$ cat src/rtl/hex_glyph_scanner.sv
// Streams a DIGITS-wide hex value as row-major 3x5 glyph pixels over a valid/ready link,
// with leading-zero blanking and per-digit blinking driven by a frame-count phase.
module hex_glyph_scanner #(
  parameter int DIGITS       = 2,
  parameter int GAP          = 1,
  parameter int BLINK_FRAMES = 4,
  localparam int W  = DIGITS * 3 + (DIGITS - 1) * GAP,
  localparam int XW = $clog2(W)
) (
  input  logic                  clk,
  input  logic                  rst,
  input  logic [4*DIGITS-1:0]   value,
  input  logic                  load,
  input  logic                  blank_lz,
  input  logic [DIGITS-1:0]     blink_mask,
  output logic                  busy,
  output logic                  pix_valid,
  input  logic                  pix_ready,
  output logic                  pix_data,
  output logic [XW-1:0]         pix_x,
  output logic [2:0]            pix_y,
  output logic                  sof,
  output logic                  eol,
  output logic                  frame_done
);

  localparam int CW = $clog2(BLINK_FRAMES + 1);
  localparam logic [XW-1:0] X_LAST = XW'(W - 1);

  typedef enum logic [1:0] {IDLE, RUN, DONE} state_t;

  state_t              state;
  logic [4*DIGITS-1:0] value_q;
  logic [DIGITS-1:0]   hide_q;
  logic                phase;
  logic [CW-1:0]       frame_cnt;

  logic [DIGITS-1:0]   lz_mask;
  logic [DIGITS-1:0]   load_hide;
  logic                seen;
  logic                last_col;
  logic [XW-1:0]       nx;
  logic [2:0]          ny;

  // Row r, column c of a glyph lives at bit 12-3r+c
  function automatic logic [14:0] font(input logic [3:0] n);
    logic [14:0] g;
    case (n)
      4'h0: g = 15'h7B6F;
      4'h1: g = 15'h4924;
      4'h2: g = 15'h79CF;
      4'h3: g = 15'h79E7;
      4'h4: g = 15'h5BE4;
      4'h5: g = 15'h73E7;
      4'h6: g = 15'h73EF;
      4'h7: g = 15'h7924;
      4'h8: g = 15'h7BEF;
      4'h9: g = 15'h7BE7;
      4'hA: g = 15'h7BED;
      4'hB: g = 15'h3AEB;
      4'hC: g = 15'h724F;
      4'hD: g = 15'h3B6B;
      4'hE: g = 15'h73CF;
      default: g = 15'h73C9;
    endcase
    return g;
  endfunction

  function automatic logic pixel_of(input logic [4*DIGITS-1:0] val,
                                    input logic [DIGITS-1:0] hide,
                                    input int x, input int y);
    logic       px;
    logic [3:0] nib;
    int         d;
    int         col;
    px  = 1'b0;
    nib = 4'd0;
    d   = 0;
    col = 0;
    for (int k = 0; k < DIGITS; k++) begin
      if (x >= k * (3 + GAP) && x < k * (3 + GAP) + 3) begin
        d   = DIGITS - 1 - k;
        col = x - k * (3 + GAP);
        nib = 4'(val >> (4 * d));
        if (1'(hide >> d) == 1'b0)
          px = 1'(font(nib) >> (12 - 3 * y + col));
      end
    end
    return px;
  endfunction

  // Blank every digit above the most significant non-zero one; digit 0 always shows
  always_comb begin
    lz_mask = '0;
    seen    = 1'b0;
    for (int d = DIGITS - 1; d >= 1; d--) begin
      if (4'(value >> (4 * d)) != 4'd0) seen = 1'b1;
      if (blank_lz && !seen) lz_mask = lz_mask | (DIGITS'(1) << d);
    end
  end

  assign load_hide = lz_mask | (blink_mask & {DIGITS{phase}});

  always_comb begin
    last_col = (pix_x == X_LAST);
    nx       = last_col ? '0 : pix_x + XW'(1);
    ny       = last_col ? pix_y + 3'd1 : pix_y;
  end

  always_ff @(posedge clk or posedge rst) begin
    if (rst) begin
      state      <= IDLE;
      value_q    <= '0;
      hide_q     <= '0;
      phase      <= 1'b0;
      frame_cnt  <= '0;
      busy       <= 1'b0;
      pix_valid  <= 1'b0;
      pix_data   <= 1'b0;
      pix_x      <= '0;
      pix_y      <= 3'd0;
      sof        <= 1'b0;
      eol        <= 1'b0;
      frame_done <= 1'b0;
    end else begin
      frame_done <= 1'b0;
      case (state)
        IDLE: begin
          if (load) begin
            state     <= RUN;
            value_q   <= value;
            hide_q    <= load_hide;
            busy      <= 1'b1;
            pix_valid <= 1'b1;
            pix_x     <= '0;
            pix_y     <= 3'd0;
            sof       <= 1'b1;
            eol       <= 1'b0;
            pix_data  <= pixel_of(value, load_hide, 0, 0);
          end
        end
        RUN: begin
          if (pix_ready) begin
            if (last_col && pix_y == 3'd4) begin
              state      <= DONE;
              busy       <= 1'b0;
              pix_valid  <= 1'b0;
              frame_done <= 1'b1;
              pix_data   <= 1'b0;
              pix_x      <= '0;
              pix_y      <= 3'd0;
              sof        <= 1'b0;
              eol        <= 1'b0;
            end else begin
              pix_x    <= nx;
              pix_y    <= ny;
              sof      <= 1'b0;
              eol      <= (nx == X_LAST);
              pix_data <= pixel_of(value_q, hide_q, int'(nx), int'(ny));
            end
          end
        end
        DONE: begin
          state <= IDLE;
          if (frame_cnt == CW'(BLINK_FRAMES - 1)) begin
            frame_cnt <= '0;
            phase     <= ~phase;
          end else begin
            frame_cnt <= frame_cnt + CW'(1);
          end
        end
        default: state <= IDLE;
      endcase
    end
  end

endmodule

$ cat config.mk
export PLATFORM = ihp-sg13g2
export DESIGN_NAME = hex_glyph_scanner
export DESIGN_NICKNAME = d
export VERILOG_FILES = /design/src/rtl/hex_glyph_scanner.sv
export SDC_FILE = /design/constraint.sdc
export NUM_CORES = 1
export LEC_CHECK = 0
export ABC_AREA = 1
export ABC_CLOCK_PERIOD_IN_PS = 1800
export BUFFER_PORTS_ARGS = -buffer_cell sg13g2_buf_2
export CAP_MARGIN = 20
export CORE_UTILIZATION = 59
export CTS_BUF_LIST = sg13g2_buf_4 sg13g2_buf_8 sg13g2_buf_16
export DETAILED_ROUTE_END_ITERATION = 7
export PLACE_DENSITY = 0.82
export SLEW_MARGIN = 20
export SYNTH_ARGS = -nofsm -noshare
export SYNTH_HDL_FRONTEND = slang
export SYNTH_SLANG_ARGS = --single-unit
$ cat constraint.sdc
create_clock -name clk -period 1.8 [get_ports clk]
set_input_delay 0.27 -clock clk [delete_from_list [all_inputs] [get_ports clk]]
set_output_delay 0.27 -clock clk [all_outputs]
set_load 0.05 [all_outputs]
# ---- Word level (Yosys, flattened, before mapping)
# Memories as Yosys holds them, arrays and structs flattened.
# Cells that the tools add are included.
dict set report word_totals {
  mem_bits_ro 624
  mem_count 3
  register_bits 27
  output_inout_bits 12
  elab_cells 100
  inputBits 15
}
# memory words word_bits read_ports rd_ports_with_merged_regs wr line_no
set memory_table {}
lappend memory_table {{(no name shown)} 16 13 1 0 0 48} ;# case (n)
lappend memory_table {{(no name shown)} 16 13 1 0 0 48}
lappend memory_table {{(no name shown)} 16 13 1 0 0 48}
dict set report classes {
  n_lt_le_gt_ge 3
  reduce_logical 12
  mul 1
  n_addsub 7
  muxes 48
  n_eq_ne 9
  shifts 2
  bitwise 3
}
# operator n
set ops {}
lappend ops {{2-to-1 mux 15 bit} 10}
lappend ops {{right shift 15 x 32 -> 1 bit} 2}
lappend ops {{2-to-1 mux 3 bit} 8}
lappend ops {{2-to-1 mux 1 bit} 19}
lappend ops {{adder 6 x 4 -> 7 bit} 2}
lappend ops {{case mux 3 bit (2 select lines)} 2}
lappend ops {{adder 3 x 1 -> 3 bit (second input constant)} 3}
lappend ops {{equality test 3 bit (second input constant)} 3}
lappend ops {{2-to-1 mux 2 bit} 4}
lappend ops {{case mux 1 bit (2 select lines)} 4}
lappend ops {{!= test 2 bit (second input constant)} 3}
lappend ops {{AND reduction 3 bit} 2}
lappend ops {{subtractor 4 x 5 -> 6 bit (first input constant)} 1}
lappend ops {{multiplier 2 x 3 -> 5 bit (first input constant)} 1}
lappend ops {{case mux 2 bit (2 select lines)} 1}
lappend ops {{AND reduction 2 bit} 2}
lappend ops {{AND reduction 4 bit} 1}
lappend ops {{nonzero test 4 bit} 1}
lappend ops {{subtractor 3 x 3 -> 4 bit (second input constant)} 1}
lappend ops {{equality test 3 x 2 -> 1 bit (second input constant)} 1}
lappend ops {{greater-or-equal comparator 3 bit (second input constant)} 1}
lappend ops {{logical AND 1 bit} 3}
lappend ops {{less-than comparator 3 x 2 -> 1 bit (second input constant)} 1}
lappend ops {{less-than comparator 3 bit (second input constant)} 1}
lappend ops {{8 further kinds} 8}

# ---- Longest topological paths before layout
dict set report depth {
  ltp_word 15
  depth_mapped 21
  depth_no_buf 21
}

# ---- Worst setup path before layout
# Ideal clock, no wire load.
dict set report synth_timing {
  path_type {reg2reg}
  from {reg pix_x[1]}
  to {reg pix_data}
  setup_ns 0.120
  period_less_slack_ns 1.686
  required_time_ns 1.680
  arrival_time_ns 1.566
  n_path_buf 1
  path_stages_with_launch 18
  setup_slack_ns 0.114
  cell_sequence {dfrbpq_1 -> nand2_2 -> nor2b_2 -> nand2_2 -> nand2_2 -> xnor2_1 -> nand2b_1 -> nand2_2 -> buf_4 -> o21ai_1 -> nand3_1 -> and2_1 -> nor2_1 -> nor2_2 -> nand2_1 -> nand2_1 -> nand2_1 -> nand2_1}
}
dict set report synth_via {
  elab_chain_len 13
  word_cells_on_any_way 23
  cone_classes {add/sub (5); mul (1); order compare (3); eq/ne (1); shift (2); mux (9); reduce/logical (2)}
}
# item line_no
set synth_lines {}
lappend synth_lines {{start: declaration} 20} ;# output logic [XW-1:0] pix_x,
lappend synth_lines {{start signal: assignment} 155} ;# pix_x <= nx;
lappend synth_lines {{equality test 3 bit} 105} ;# last_col = (pix_x == X_LAST);
lappend synth_lines {{2-to-1 mux 3 bit} 107} ;# ny = last_col ? pix_y + 3'd1 : pix_y;
lappend synth_lines {{multiplier 2 x 3 -> 5 bit} 86} ;# px = 1'(font(nib) >> (12 - 3 * y + col));
lappend synth_lines {{subtractor 4 x 5 -> 6 bit} 86}
lappend synth_lines {{adder 6 x 4 -> 7 bit} 86}
lappend synth_lines {{right shift 15 x 32 -> 1 bit} 86}
lappend synth_lines {{2-to-1 mux 1 bit} 85} ;# if (1'(hide >> d) == 1'b0)
lappend synth_lines {{2-to-1 mux 1 bit} 81} ;# if (x >= k * (3 + GAP) && x < k * (3 + GAP) + 3) begin
lappend synth_lines {{2-to-1 mux 1 bit} 85}
lappend synth_lines {{2-to-1 mux 1 bit} 81}
lappend synth_lines {{2-to-1 mux 1 bit *} 144} ;# if (last_col && pix_y == 3'd4) begin
lappend synth_lines {{2-to-1 mux 1 bit *} 143} ;# if (pix_ready) begin
lappend synth_lines {{case mux 1 bit (2 select lines) *} 127} ;# case (state)
lappend synth_lines {{end signal: assignment} 139} ;# pix_data <= pixel_of(value, load_hide, 0, 0);
lappend synth_lines {{end signal: assignment} 159} ;# pix_data <= pixel_of(value_q, hide_q, int'(nx), int'(ny));
lappend synth_lines {{end: declaration} 19} ;# output logic pix_data,
# Mark *: on every way between the ends. The rest lies on a longest branch, timed or not. The select of a mux whose other input is x is not followed.
# A chain may end at the register's enable or synchronous reset.

# ---- Worst setup path in the final report
# Ends and elaborated chain as after synthesis.

==> impl_metrics.ini <==
[timing]
worst_pin_slew_ps = 199
grt_setup_unrepaired = yes
setup_tns_ps = 0
final-setup-viol-count = 0
fin_crit_sh = 0.966
hold_viol_final = 0
drv_fanout = 0
fmax_mhz = 575
period_needed_ps = 1740
finClkSkew_ps = 6.59
slew_viol_final = 0
slew_headroom = 0.921

[drt]
drc = 0
top_layer = Metal4
detail-route-antenna-nets = 0
drt-wirelength-per-cell_um = 19.1
dr.pass1.iters = 4
routed_wl_um = 6680
dr_wl_metal4_um = 230
drt-metal2-wl_um = 3500
dr_wl_metal3_um = 2950
drtIter0Drc = 195
viasPerCell = 5.82
via_count = 2036

[yosys]
syn_nets = 319
ys_ff_latch = 27
syn_avg_cell_area_um2 = 11.9
yosysSeqAreaShare = 0.364
yosys_warnings = 1
synthCells = 304
syn_area_mm2 = 0.00363
synth_cell_types = 26
synth-main-ff-cell = dfrbpq_1

[hold_path]
worstHoldStart = blink_mask[0]
whs_path_depth = 3
hp-class = in -> reg

[cells_and_area]
syn_to_final_growth_pct = 12.3
antennaDiodeCount = 0
fillers = 315
drive_above_1_share = 0.171
final_area_mm2 = 0.00408
final_nets = 366

[critical_path]
critPathCapture = pix_data
critPathLaunchType = register
required_ps = 1880
crit_type = reg -> reg
cp.arrival_ps = 1820
cp_max_fo = 8
r2r_cells = 16
rr_startpoint = pix_x[1]
end_kind = register
reg2reg_to = pix_data
startpoint = pix_x[1]
regToRegSetupSlack_ps = 60

[power]
intPower_mw = 1.93
power.combinational.fraction = 0.592
clockPowerShare = 0.067
ir_drop_mv = 9.00
power.density_mw_per_mm2 = 842
power_switching_share = 0.439
seq_power_share = 0.340
p_leak_nw = 131
p_sw_mw = 1.51

[die]
initial_utilization = 0.618
num_tap_cells = 0
std_cell_rows = 20
die_h_um = 113
ios = 27
core_area_mm2 = 0.00588
die_area_mm2 = 0.0129
die_x_um = 113

[clock_tree]
cts-htree-levels = 2
cts_buffer_depth = 2
clock_latency_ps = 200
path_clk_slew_ps = 50
cts_buffers = 5
clock-sinks = 27
cts_tree = built
cts-root-buf = buf_4

[placed_design]
dp_hpwl_um = 5260
portBuffers = 26
routabilityCongestion = 0.495
detailed_place.area_mm2 = 0.00390

[global_route]
grt_overflow = 0
track_usage = 0.0732
grt_max_degree = 9
grt_pass1_vias = 2023
grt_pass1_wl_um = 10900
antenna_found_initial = 0

[job]
drv_cap = 0

[run_status]
outcome = completed
## cells by family (layout without fill, tap and decap cells)
family          count (synthesis)  count (layout)  share of synthesized area
buf+inv                        47              93                     0.0785
compound gates                 60              60                      0.154
xor+xnor                        8               8                     0.0320
flops                          27              27                      0.364
simple gates                  162             162                      0.371
## critical path, cell delays in order, from the launching register on
cell      delay, ps
dfrbpq_2        230
nand2_2          90
nor2b_2         140
nand2_2          80
nand2_2          70
xnor2_1         120
nand2b_1        110
nand2_2         140
buf_2           120
o21ai_1          90
nand3_1         100
nand3_1          60
nor2b_1         110
nor2_1           40
nand2_1          40
nand2_1          50
nand2_1          40
## power by group through the flow
stage          sequential (mW)  combinational [mW]  clock (mW)
2_1_floorplan             1.27                1.38           0
3_3_place_gp              1.17                1.86           0
3_5_place_dp              1.17                1.86           0
4_1_cts                   1.16                1.87       0.234
5_1_grt                   1.18                2.27       0.255
6_report                  1.17                2.04       0.230
## state kept, by name, summed over array words and instances (netlist names)
name        count
pix_y           3
sof             1
pix_valid       1
pix_x           3
hide_q          2
frame_done      1
frame_cnt       3
value_q         8
pix_data        1
state           2
eol             1
phase           1
## synth_stat cells (2+ instances only)
| cell | instances | area (um2) |
|---|---|---|
| nand2_1 | 52 | 377 |
| nand3_1 | 38 | 345 |
| inv_1 | 37 | 201 |
| nor2_1 | 37 | 269 |
| a21oi_1 | 27 | 245 |
| dfrbpq_1 | 27 | 1320 |
| o21ai_1 | 27 | 245 |
| nand2_2 | 12 | 131 |
| nor3_1 | 6 | 54.4 |
| buf_1 | 5 | 36.3 |
| nand2b_1 | 5 | 45.4 |
| a22oi_1 | 4 | 43.4 |
| nor2b_1 | 4 | 36.3 |
| xnor2_1 | 4 | 58.1 |
| xor2_1 | 4 | 58.1 |
| inv_2 | 3 | 21.8 |
| a21o_1 | 2 | 25.4 |
| nand4_1 | 2 | 21.8 |
## worst min path at each step
stage	endpoint	slack (ps)
4_1_cts	hide_q[0]	240
3_5_place_dp	frame_cnt[2]	270
2_1_floorplan	frame_cnt[2]	250
6_report	hide_q[0]	250
5_1_grt	value_q[3]	240
3_3_place_gp	frame_cnt[2]	270
## per-stage QoR
stage	setup slack [ps]	power (mW)	utilization	hold slack, ps	cells
after floorplan	114	2.65	-	255	304
after global placement	134	3.02	0.664	267	336
after detailed placement	79.3	3.03	0.664	266	336
after CTS	67.4	3.26	0.677	239	342
after global routing	-50.4	3.71	0.694	238	350
final	60.5	3.44	0.694	246	350
## per-layer routing
layer	GRT usage	vias to the layer above
Metal1	-	1111
Metal3	0.118	34
Metal4	0	0
Metal2	0.183	891
Metal5	0	-
## repair_timing
| action | 4_1_cts | 5_1_grt |
|---|---|---|
| hold endpoints to repair | 0 | 0 |
| hold buffers | 0 | 0 |
| resized for setup | 0 | 9 |
| setup endpoints to repair | 0 | 1 |
| setup buffers | 0 | 8 |
## area by class of cell
type                            count  area (um2)  share of cell area
Clock buffer                        5        72.6              0.0178
Multi-Input combinational cell    230        2030               0.497
Sequential cell                    27        1330               0.327
Clock inverter                      1        5.44             0.00133
Inverter                           41         234              0.0574
Timing Repair Buffer               46         408               0.100
## placed cells by master, fill, tap and decap left out, drive strengths merged
cell type,n
nand2,64
buf,51
inv,42
nand3,38
nor2,38
o21ai,27
a21oi,27
dfrbpq,27
nor3,6
nand2b,6
nor2b,5
xor2,4
xnor2,4
a22oi,4
a21o,2
nand4,2
or2,1
nand3b,1
and2,1
Power figures use the tool's default switching activity.
